`config.mk`:
```
export PLATFORM = ihp-sg13g2
export DESIGN_NAME = ctrl_pipe_flat
export DESIGN_NICKNAME = d
export VERILOG_FILES = /design/src/rtl/ctrl_pipe_if.sv /design/src/rtl/ctrl_pipe.sv /design/src/flat_wrapper.sv
export SDC_FILE = /design/constraint.sdc
export NUM_CORES = 1
export LEC_CHECK = 0
export ABC_AREA = 0
export BUFFER_PORTS_ARGS = -buffer_cell sg13g2_buf_1
export CAP_MARGIN = 25
export CORE_MARGIN = 22
export CORE_UTILIZATION = 50
export CTS_CLUSTER_SIZE = 6
export DETAILED_ROUTE_END_ITERATION = 16
export PLACE_DENSITY = 0.9
export SKIP_CTS_REPAIR_TIMING = 1
export SLEW_MARGIN = 20
export SYNTH_ARGS = -nofsm -noshare
export SYNTH_HDL_FRONTEND = slang
export SYNTH_SLANG_ARGS = --single-unit
```
`constraint.sdc`:
```
create_clock -name clk -period 1.5 [get_ports clk]
set_clock_uncertainty 0.1 [all_clocks]
set_input_delay 0.225 -clock clk [delete_from_list [all_inputs] [get_ports clk]]
set_output_delay 0.225 -clock clk [all_outputs]
set_load 0.1 [all_outputs]
```
`src/rtl/ctrl_pipe_if.sv`:
```
// Control-word bundle between the decode stage and the EX/MEM/WB control pipe.
// The decode side (master) drives the ID word and flush; the pipe (slave) returns stage controls.
interface ctrl_pipe_if #(
  parameter int REG_W = 3,
  parameter int CNT_W = 16
);
  logic             id_valid;
  logic             id_wb;
  logic             id_alu;
  logic             id_mr;
  logic             id_mw;
  logic             id_aluop;
  logic             id_imm;
  logic [REG_W-1:0] id_rd;
  logic [REG_W-1:0] id_rs1;
  logic [REG_W-1:0] id_rs2;
  logic             id_rs2_en;
  logic             flush;
  logic             stall;
  logic             ex_valid;
  logic             ex_alu;
  logic             ex_aluop;
  logic             ex_imm;
  logic             ex_mr;
  logic             ex_wb;
  logic [REG_W-1:0] ex_rd;
  logic             mem_valid;
  logic             mem_mr;
  logic             mem_mw;
  logic             mem_wb;
  logic [REG_W-1:0] mem_rd;
  logic             wb_valid;
  logic             wb_we;
  logic [REG_W-1:0] wb_rd;
  logic             wb_from_mem;
  logic [CNT_W-1:0] bubble_cnt;

  modport master (
    output id_valid, id_wb, id_alu, id_mr, id_mw, id_aluop, id_imm,
    output id_rd, id_rs1, id_rs2, id_rs2_en, flush,
    input  stall,
    input  ex_valid, ex_alu, ex_aluop, ex_imm, ex_mr, ex_wb, ex_rd,
    input  mem_valid, mem_mr, mem_mw, mem_wb, mem_rd,
    input  wb_valid, wb_we, wb_rd, wb_from_mem, bubble_cnt
  );

  modport slave (
    input  id_valid, id_wb, id_alu, id_mr, id_mw, id_aluop, id_imm,
    input  id_rd, id_rs1, id_rs2, id_rs2_en, flush,
    output stall,
    output ex_valid, ex_alu, ex_aluop, ex_imm, ex_mr, ex_wb, ex_rd,
    output mem_valid, mem_mr, mem_mw, mem_wb, mem_rd,
    output wb_valid, wb_we, wb_rd, wb_from_mem, bubble_cnt
  );
endinterface

```
`src/rtl/ctrl_pipe.sv`:
```
// Control pipe: carries the decoded control word through EX/MEM/WB, inserts
// load-use bubbles, honours branch flushes and counts hazard bubbles.
module ctrl_pipe #(
  parameter int REG_W = 3,
  parameter int CNT_W = 16
) (
  input  logic       clk,
  input  logic       rst_n,
  ctrl_pipe_if.slave bus
);

  typedef struct packed {
    logic             valid;
    logic             wb;
    logic             alu;
    logic             mr;
    logic             mw;
    logic             aluop;
    logic             imm;
    logic [REG_W-1:0] rd;
  } stage_t;

  localparam int EX  = 0;
  localparam int MEM = 1;
  localparam int WB  = 2;

  stage_t           stage_q [3];
  stage_t           stage_d [3];
  stage_t           id_word;
  logic [CNT_W-1:0] bubble_cnt_q;
  logic [CNT_W-1:0] bubble_cnt_d;
  logic             haz;
  logic             ex_load;

  // A load in EX is identified by valid & MR & WB; only that stage can stall decode.
  assign ex_load = stage_q[EX].valid & stage_q[EX].mr & stage_q[EX].wb;
  assign haz     = bus.id_valid & ex_load &
                   ((stage_q[EX].rd == bus.id_rs1) |
                    (bus.id_rs2_en & (stage_q[EX].rd == bus.id_rs2)));
  assign bus.stall = haz & ~bus.flush;

  always_comb begin
    id_word       = '0;
    id_word.valid = bus.id_valid;
    id_word.wb    = bus.id_wb;
    id_word.alu   = bus.id_alu;
    id_word.mr    = bus.id_mr;
    id_word.mw    = bus.id_mw;
    id_word.aluop = bus.id_aluop;
    id_word.imm   = bus.id_imm;
    id_word.rd    = bus.id_rd;

    stage_d[EX]  = (bus.flush || haz) ? '0 : id_word;
    stage_d[MEM] = stage_q[EX];
    stage_d[WB]  = stage_q[MEM];

    bubble_cnt_d = bubble_cnt_q;
    if (bus.stall && (bubble_cnt_q != {CNT_W{1'b1}})) begin
      bubble_cnt_d = bubble_cnt_q + CNT_W'(1);
    end
  end

  always_ff @(posedge clk or negedge rst_n) begin
    if (!rst_n) begin
      for (int i = 0; i < 3; i++) begin
        stage_q[i] <= '0;
      end
      bubble_cnt_q <= '0;
    end else begin
      for (int i = 0; i < 3; i++) begin
        stage_q[i] <= stage_d[i];
      end
      bubble_cnt_q <= bubble_cnt_d;
    end
  end

  // Flags and rd are gated with valid so an invalid or bubble slot reads all-zero.
  assign bus.ex_valid    = stage_q[EX].valid;
  assign bus.ex_alu      = stage_q[EX].valid & stage_q[EX].alu;
  assign bus.ex_aluop    = stage_q[EX].valid & stage_q[EX].aluop;
  assign bus.ex_imm      = stage_q[EX].valid & stage_q[EX].imm;
  assign bus.ex_mr       = stage_q[EX].valid & stage_q[EX].mr;
  assign bus.ex_wb       = stage_q[EX].valid & stage_q[EX].wb;
  assign bus.ex_rd       = {REG_W{stage_q[EX].valid}} & stage_q[EX].rd;

  assign bus.mem_valid   = stage_q[MEM].valid;
  assign bus.mem_mr      = stage_q[MEM].valid & stage_q[MEM].mr;
  assign bus.mem_mw      = stage_q[MEM].valid & stage_q[MEM].mw;
  assign bus.mem_wb      = stage_q[MEM].valid & stage_q[MEM].wb;
  assign bus.mem_rd      = {REG_W{stage_q[MEM].valid}} & stage_q[MEM].rd;

  assign bus.wb_valid    = stage_q[WB].valid;
  assign bus.wb_we       = stage_q[WB].valid & stage_q[WB].wb;
  assign bus.wb_rd       = {REG_W{stage_q[WB].valid}} & stage_q[WB].rd;
  assign bus.wb_from_mem = stage_q[WB].valid & stage_q[WB].mr;

  assign bus.bubble_cnt  = bubble_cnt_q;

endmodule
```
`src/flat_wrapper.sv`:
```
// flat-port wrapper written by rule: the top's interface ports become plain ports
module ctrl_pipe_flat 
#(
  parameter int REG_W = 3,
  parameter int CNT_W = 16
)
  (clk, rst_n, bus_id_valid, bus_id_wb, bus_id_alu, bus_id_mr, bus_id_mw, bus_id_aluop, bus_id_imm, bus_id_rd, bus_id_rs1, bus_id_rs2, bus_id_rs2_en, bus_flush, bus_stall, bus_ex_valid, bus_ex_alu, bus_ex_aluop, bus_ex_imm, bus_ex_mr, bus_ex_wb, bus_ex_rd, bus_mem_valid, bus_mem_mr, bus_mem_mw, bus_mem_wb, bus_mem_rd, bus_wb_valid, bus_wb_we, bus_wb_rd, bus_wb_from_mem, bus_bubble_cnt);
  ctrl_pipe_if #(.REG_W(REG_W), .CNT_W(CNT_W)) bus_i ();
  input  logic clk;
  input  logic rst_n;
  input wire logic [$bits(bus_i.id_valid)-1:0] bus_id_valid;
  input wire logic [$bits(bus_i.id_wb)-1:0] bus_id_wb;
  input wire logic [$bits(bus_i.id_alu)-1:0] bus_id_alu;
  input wire logic [$bits(bus_i.id_mr)-1:0] bus_id_mr;
  input wire logic [$bits(bus_i.id_mw)-1:0] bus_id_mw;
  input wire logic [$bits(bus_i.id_aluop)-1:0] bus_id_aluop;
  input wire logic [$bits(bus_i.id_imm)-1:0] bus_id_imm;
  input wire logic [$bits(bus_i.id_rd)-1:0] bus_id_rd;
  input wire logic [$bits(bus_i.id_rs1)-1:0] bus_id_rs1;
  input wire logic [$bits(bus_i.id_rs2)-1:0] bus_id_rs2;
  input wire logic [$bits(bus_i.id_rs2_en)-1:0] bus_id_rs2_en;
  input wire logic [$bits(bus_i.flush)-1:0] bus_flush;
  output wire logic [$bits(bus_i.stall)-1:0] bus_stall;
  output wire logic [$bits(bus_i.ex_valid)-1:0] bus_ex_valid;
  output wire logic [$bits(bus_i.ex_alu)-1:0] bus_ex_alu;
  output wire logic [$bits(bus_i.ex_aluop)-1:0] bus_ex_aluop;
  output wire logic [$bits(bus_i.ex_imm)-1:0] bus_ex_imm;
  output wire logic [$bits(bus_i.ex_mr)-1:0] bus_ex_mr;
  output wire logic [$bits(bus_i.ex_wb)-1:0] bus_ex_wb;
  output wire logic [$bits(bus_i.ex_rd)-1:0] bus_ex_rd;
  output wire logic [$bits(bus_i.mem_valid)-1:0] bus_mem_valid;
  output wire logic [$bits(bus_i.mem_mr)-1:0] bus_mem_mr;
  output wire logic [$bits(bus_i.mem_mw)-1:0] bus_mem_mw;
  output wire logic [$bits(bus_i.mem_wb)-1:0] bus_mem_wb;
  output wire logic [$bits(bus_i.mem_rd)-1:0] bus_mem_rd;
  output wire logic [$bits(bus_i.wb_valid)-1:0] bus_wb_valid;
  output wire logic [$bits(bus_i.wb_we)-1:0] bus_wb_we;
  output wire logic [$bits(bus_i.wb_rd)-1:0] bus_wb_rd;
  output wire logic [$bits(bus_i.wb_from_mem)-1:0] bus_wb_from_mem;
  output wire logic [$bits(bus_i.bubble_cnt)-1:0] bus_bubble_cnt;
  assign bus_i.id_valid = bus_id_valid;
  assign bus_i.id_wb = bus_id_wb;
  assign bus_i.id_alu = bus_id_alu;
  assign bus_i.id_mr = bus_id_mr;
  assign bus_i.id_mw = bus_id_mw;
  assign bus_i.id_aluop = bus_id_aluop;
  assign bus_i.id_imm = bus_id_imm;
  assign bus_i.id_rd = bus_id_rd;
  assign bus_i.id_rs1 = bus_id_rs1;
  assign bus_i.id_rs2 = bus_id_rs2;
  assign bus_i.id_rs2_en = bus_id_rs2_en;
  assign bus_i.flush = bus_flush;
  assign bus_stall = bus_i.stall;
  assign bus_ex_valid = bus_i.ex_valid;
  assign bus_ex_alu = bus_i.ex_alu;
  assign bus_ex_aluop = bus_i.ex_aluop;
  assign bus_ex_imm = bus_i.ex_imm;
  assign bus_ex_mr = bus_i.ex_mr;
  assign bus_ex_wb = bus_i.ex_wb;
  assign bus_ex_rd = bus_i.ex_rd;
  assign bus_mem_valid = bus_i.mem_valid;
  assign bus_mem_mr = bus_i.mem_mr;
  assign bus_mem_mw = bus_i.mem_mw;
  assign bus_mem_wb = bus_i.mem_wb;
  assign bus_mem_rd = bus_i.mem_rd;
  assign bus_wb_valid = bus_i.wb_valid;
  assign bus_wb_we = bus_i.wb_we;
  assign bus_wb_rd = bus_i.wb_rd;
  assign bus_wb_from_mem = bus_i.wb_from_mem;
  assign bus_bubble_cnt = bus_i.bubble_cnt;
  ctrl_pipe #(.REG_W(REG_W), .CNT_W(CNT_W)) u_core (.clk(clk), .rst_n(rst_n), .bus(bus_i));
endmodule
```
==> results of run 1 <==
worst max path at each step:
stage | to | startpoint | slack, ns | cells after the start
after floorplan | u_core.bus.bubble_cnt[1] | u_core.bus.ex_valid | -0.09 | 5
after global placement | u_core.stage_d[17] | bus_id_rs2[1] | 0.10 | 8
after detailed placement | u_core.stage_d[10] | bus_id_rs2[0] | 0.10 | 8
after CTS | bus_stall | u_core.stage_d[10] | -0.06 | 5
after global routing | bus_stall | u_core.stage_d[10] | 0.01 | 5
final | bus_stall | u_core.stage_d[10] | 0.09 | 5
registers in the layout, summed over array words and instances (netlist names):
name and cells:
u_core.stage_q 5, u_core.bus.bubble_cnt 16, u_core.bus.mem_valid 1, u_core.bus.wb_valid 1, u_core.bus.ex_valid 1, u_core.stage_d 15
Yosys cell counts, drive strengths merged:
master   n
xnor2   16
a21o     2
nand4    9
a21oi    2
nand2    7
nor3     2
inv      3
nor2     3
dfrbpq  39
mux2     2
buf      1
and4     1
xor2     3
nand3b   1
nand3    4
nor2b    1
nor4     5
and2    32
nand2b   4
and3     1
routing by layer:
metal   global-route usage, %  up-vias  routed length (um)
Metal4                      0        0                  44
Metal1                      -      664                   -
Metal2                   14.0      493                2960
Metal3                   7.71       11                2220
Metal5                      0        -                   0
cells by family (layout without fill, tap and decap cells):
kind of cell / Yosys count / after routing / synth area share [%]
flip-flops: 39 / 39 / 64.6
XOR/XNOR: 19 / 19 / 9.33
multiplexers: 2 / 2 / 1.23
buffers and inverters: 4 / 91 / 0.798
AND/OR/NAND/NOR: 70 / 70 / 22.4
AO/OA/AOI/OAI: 4 / 4 / 1.66
power by group:
group	switching (mW)	internal (mW)
clock network	0.226	0.252
logic	0.0975	0.0337
registers	0.0115	1.44
total	0.334	1.72
cell type report:
| cell class | count | area (um2) |
|---|---|---|
| clock buffer | 13 | 160 |
| sequential | 39 | 1930 |
| fill | 303 | 2100 |
| multi-input combinational | 95 | 1030 |
| clock inverter | 1 | 5.44 |
| timing repair buffer | 74 | 568 |
| inverter | 3 | 16.3 |
stage by stage:
| stage | utilization (%) | setup TNS [ns] | cells | setup slack [ns] |
|---|---|---|---|---|
| after floorplan | - | -0.276 | 138 | -0.0925 |
| after global placement | 60.1 | 0 | 204 | 0.103 |
| after detailed placement | 60.1 | 0 | 204 | 0.100 |
| after CTS | 62.9 | -0.0627 | 218 | -0.0627 |
| after global routing | 63.9 | 0 | 225 | 0.0139 |
| final | 63.9 | 0 | 225 | 0.0884 |
critical path, delay by kind of cell, from the launching register on:
family | cells | cell delay, ns
and+or+nand+nor | 1 | 0.16
DFF | 1 | 0.21
buffers and inverters | 2 | 0.27
xor gates and xnor gates | 1 | 0.10
AOI/OAI and AO/OA | 1 | 0.12
==> run metrics, run 1 <==
total power 2.06 mW; Synth warnings 1; DR vias roughly 1200; final instance area roughly 3700 um2; CTS Buffer Depth 2; slowest stage delay, CP approximately 0.21 ns; Critical Path Fanout Max 5; max-fanout violation count 0; height of the die between 100 and 150 um; FMAX 708 MHz; core area ~5800 um2; setup violators final 0; Unique masters post-synth 22; Max VDD drop ~3300 uV; CP startpoint kind flip-flop; num ports slightly below 60; FF-to-FF setup slack 0.14 ns; Clk Latency, worst-skew pair 0.22 ns; commonest non-fill, non-tap cell in the layout buf_1; Synth area leaders dfrbpq_1, and2_1, xnor2_1; fraction of layout cells with a size suffix above 1 roughly 15%; GPL Wtd Cong 0.567; WHS around 0.046 ns; Mapped Nets 158; Root Buffer buf_4; Starting Density about half; Max stage delay cell, worst path dfrbpq_2; most frequent cells in the layout buf_1, and2_1, dfrbpq_1; all-layer global routing usage around 5.2%; dominant cell type by area after synthesis dfrbpq_1; PwrDens 554 nW/um2; Final Cycle Share a little over nine tenths; Hold Startpoint bus_id_wb; Reg2Reg Depth 6; Final Critical Period about 1.4 ns; Slew @ Worst Pin ~0.44 ns; global route overflow 0; relative max-transition margin about 83%; Ant. Diodes 0; Worst Hold End u_core.stage_d[18]; Placed Area 3490 um2; Total Nets Final 242; cells along the critical path xnor2_1, nand4_1, buf_2, a21oi_2, buf_8; Row Count 20; initial drt markers 51; H-tree Lvls 3; RR Startpoint u_core.stage_d[10]; drt first pass iters 4; min-delay worst type in2reg; post-synth top area share 64.6%; die area roughly 15000 um2; WL final 5220 um; leakage ~150 nW; register area share after synthesis 64.6%; Crit Path Category reg2out; pin count of the biggest net entering global routing 9; Post-Synthesis Cell Area around 3000 um2; Sink Count 39; critical path endpoint category primary output; final number of hold-violating endpoints 0; Arr. time, crit path approximately 1.1 ns; first-pass GRT wire length 8150 um; synth-to-layout area growth 25.5%; cells after synthesis about 140; Mean Syn Cell Area about 21 um2; Hold Path Cell Cnt 2; vias in the first global route ~1200; Die X between 100 and 150 um; CTS tree built; routed len/inst approximately 23 um; initial antenna violation count 0; well-tap cell count 0; worst path required time roughly 1.2 ns; Slew Viols, Final 0; Port Buf Inserts 58; DR vias/cell slightly above 5; status complete, no violations; DRC viols 0; clock-pin transition on the worst setup and hold timing paths around 0.04 ns; post-route ant nets 0; maxcap violations 0; reg2reg end u_core.bus.bubble_cnt[14]; RSZ-0062 raised after global routing false; synthesized flop and latch total 39; CTS Buf Count 9
(Power assumes the default switching activity.)
==> run 2: changes to the inputs <==
Settings changed: ABC_AREA 0 to 1, CORE_UTILIZATION 50 to 51, HOLD_SLACK_MARGIN set to 0.12.
==> run 2 against run 1 <==
The flow now finishes with violations (negative setup slack); die area up 4.3%; critical path depth rose by 6; core utilization grew 11 points; area after synthesis increased by 9.0%; global-route usage rose by 0.28 points; via count rose by 40%; critical path type is now reg2reg; critical endpoint is now u_core.bus.bubble_cnt[10]; largest power group unchanged.
==> run metrics, run 2 <==
status finished, violations left; failing checks negative setup slack; Critical Path Fanout Max 7 (+2); Synth area leaders dfrbpq_1, nand2_1, inv_1; FF-to-FF setup slack -0.16 ns (-0.30 ns); worst path required time 1.50 ns (+0.33 ns); CTS Buffer Depth 2 (unchanged); Max VDD drop 4860 uV (+48%); Place WS -0.00851 ns (-0.109 ns); PwrDens 476 nW/um2 (-14%); total power 2.13 mW (+3.4%); cells after synthesis 200 (+45%); Starting Density 53.8% (+2.9 points); Hold Path Cell Cnt 0 (-2); pin count of the biggest net entering global routing 9 (unchanged); Clk Latency, worst-skew pair 0.22 ns (about the same); global route overflow 0 (unchanged); height of the die 124 um (+2.2%); Post-Synthesis Cell Area 3220 um2 (+9.0%); Crit Path Category reg2reg; GPL Wtd Cong 0.513 (-9.6%); Placed Area 3870 um2 (+11%); Synth Flop Type dfrbpq_1; register area 1930 um2 (-0.28%); Final Cycle Share 111% (+17 points); Root Buffer buf_4; first-pass GRT wire length 9150 um (+12%); area of the multi-input gates 1190 um2 (+16%); most common cell in the netlist nand2_1; Die X 124 um (+2.2%); initial antenna violation count 0 (unchanged); most frequent cells in the layout buf_1, nand2_1, inv_1; Worst Hold End u_core.stage_d[5]; Reg2Reg Depth 11 (+5); Detail Route Metal4 WL 338 um (+670%); placed cells 278 (+36%); register area share after synthesis 59.3% (-5.3 points); Total Nets Final 331 (+37%); FMAX 602 MHz (-15%); well-tap cell count 0 (unchanged); Arr. time, crit path 1.66 ns (+0.57 ns); max reg flops 16 (unchanged); Sink Count 39 (unchanged); clock-pin transition on the worst setup and hold timing paths 0.04 ns (about the same); Util after Layout 74.7% (+11 points); Unique masters post-synth 18 (-18%); DR vias/cell 5.18 (-0.21%); drt first pass iters 4 (unchanged); Ant. Diodes 0 (unchanged); final number of hold-violating endpoints 0 (unchanged); wl on Metal2 3950 um (+34%); min-delay worst type reg2reg; final instance area 4470 um2 (+20%); leakage 125 nW (-15%); filler instances 248 (-18%); dominant cell type by area after synthesis dfrbpq_1; relative max-transition margin 82.3% (-0.27 points); worst setup margin -0.162 ns (-0.250 ns); CTS tree built; part of the power in the clock network 23.2% (about the same); Hold Startpoint u_core.stage_d[15]; WL final 6800 um (+30%); Switching Fraction 17.0% (+0.70 points); Metal3 WL 2510 um (+13%); RSZ-0062 raised after global routing true; maxcap violations 0 (unchanged); Gate power share 8.3% (+1.9 points); core area 5990 um2 (+3.1%); Final TNS setup -1.95 ns (-1.95 ns); post-synth top area share 59.3% (-5.3 points); Final Critical Period 1.66 ns (+0.250 ns); H-tree Lvls 3 (unchanged); total internal power 1.77 mW (+2.6%); CP startpoint kind flip-flop; sequential share of power 68.5% (-1.9 points); max-fanout violation count 0 (unchanged); switching pwr 0.361 mW (+7.9%); Port Buf Inserts 58 (unchanged); setup violators final 17 (+17); Slew Viols, Final 0 (unchanged); commonest non-fill, non-tap cell in the layout buf_1; Mapped Nets 220 (+39%); vias in the first global route 1459 (+20%); die area 15300 um2 (+4.3%); num ports 59 (unchanged); RR Startpoint u_core.bus.bubble_cnt[2]; Final HPWL DP ~4700 um; Mean Syn Cell Area 16.1 um2 (-25%); routed len/inst 21.5 um (-7.2%); WHS 0.107 ns (+0.0614 ns); all-layer global routing usage 5.50% (+0.28 points); Slew @ Worst Pin 0.443 ns (+0.00672 ns); post-route ant nets 0 (unchanged); synthesized flop and latch total 39 (unchanged); DR vias 1637 (+40%); CTS Buf Count 9 (unchanged); Synth warnings 1 (unchanged); Row Count 20 (unchanged); fraction of layout cells with a size suffix above 1 19.3% (+4.2 points); DRC viols 0 (unchanged); critical path endpoint category flip-flop; initial drt markers 79 (+55%); synth-to-layout area growth 38.7%; top cells by count, synth nand2_1, dfrbpq_1, inv_1; reg2reg end u_core.bus.bubble_cnt[10]; Final Non-Filler Cells 316 (+40%)
[run 2: changes by cell type in the layout (fill, tap and decap cells not counted), moves of 5 or more]
cell           delta
inv_1            +27
nor2_1           +12
nand4_1           -5
nor2b_1          +12
dlygate4sd3_1    +14
nor3_2            +6
nor4_1            -5
buf_1            +11
xnor2_1           -9
nand2_2          +16
nand3_1          +10
and2_1           -32
nand2_1          +28
[run 2: logic make-up after synthesis]
| kind of cell | count (synthesis) | synth area share (%) |
|---|---|---|
| AND/OR/NAND/NOR | 110 | 28.4 |
| flip-flops | 39 | 59.3 |
| XOR/XNOR | 9 | 4.05 |
| buffers and inverters | 36 | 6.64 |
| AO/OA/AOI/OAI | 6 | 1.69 |
[run 2: layout make-up]
type | count | share of cell area (%)
flip-flops and latches | 39 | 43.1
multi-input cells | 125 | 26.7
repair buffers | 105 | 22.4
clock buffers | 15 | 3.90
inverters | 31 | 3.81
clock inverters | 1 | 0.122
[run 2: power groups by stage]
| stage | combinational, mW | sequential (mW) | clock [mW] |
|---|---|---|---|
| floorplan | 0.0733 | 1.50 | 0 |
| global placement | 0.152 | 1.47 | 0 |
| detailed placement | 0.154 | 1.47 | 0 |
| CTS | 0.154 | 1.45 | 0.509 |
| global route | 0.188 | 1.46 | 0.559 |
| finish | 0.177 | 1.46 | 0.494 |
[run 2: worst max-delay path by stage]
| stage | to | cells past startpoint | start |
|---|---|---|---|
| floorplan | u_core.bus.bubble_cnt[6] | 11 | u_core.bus.bubble_cnt[0] |
| CTS | bus_stall | 7 | u_core.stage_d[12] |
| finish | u_core.bus.bubble_cnt[10] | 11 | u_core.bus.bubble_cnt[2] |
| global route | u_core.bus.bubble_cnt[10] | 11 | u_core.bus.bubble_cnt[2] |
| detailed placement | u_core.bus.bubble_cnt[8] | 12 | bus_id_rs2[2] |
| global placement | bus_stall | 8 | bus_id_rs2[2] |
[run 2: routing by layer]
layer   part of all wire, %  global-route usage [%]  up-vias
Metal5                    0                       0        -
Metal2                   58                    15.2      700
Metal3                   37                    7.74       62
Metal1                    -                       -      875
Metal4                  5.0                       0        0
[run 2: critical path: stages (launching register included)]
cell,delay (ns)
dfrbpq_2,0.19
nand3_1,0.13
nor3_2,0.12
nand3_1,0.14
nor3_2,0.14
nand3_1,0.15
nor3_2,0.13
nand3_1,0.10
buf_4,0.12
buf_8,0.08
a21oi_2,0.07
nor2_1,0.07
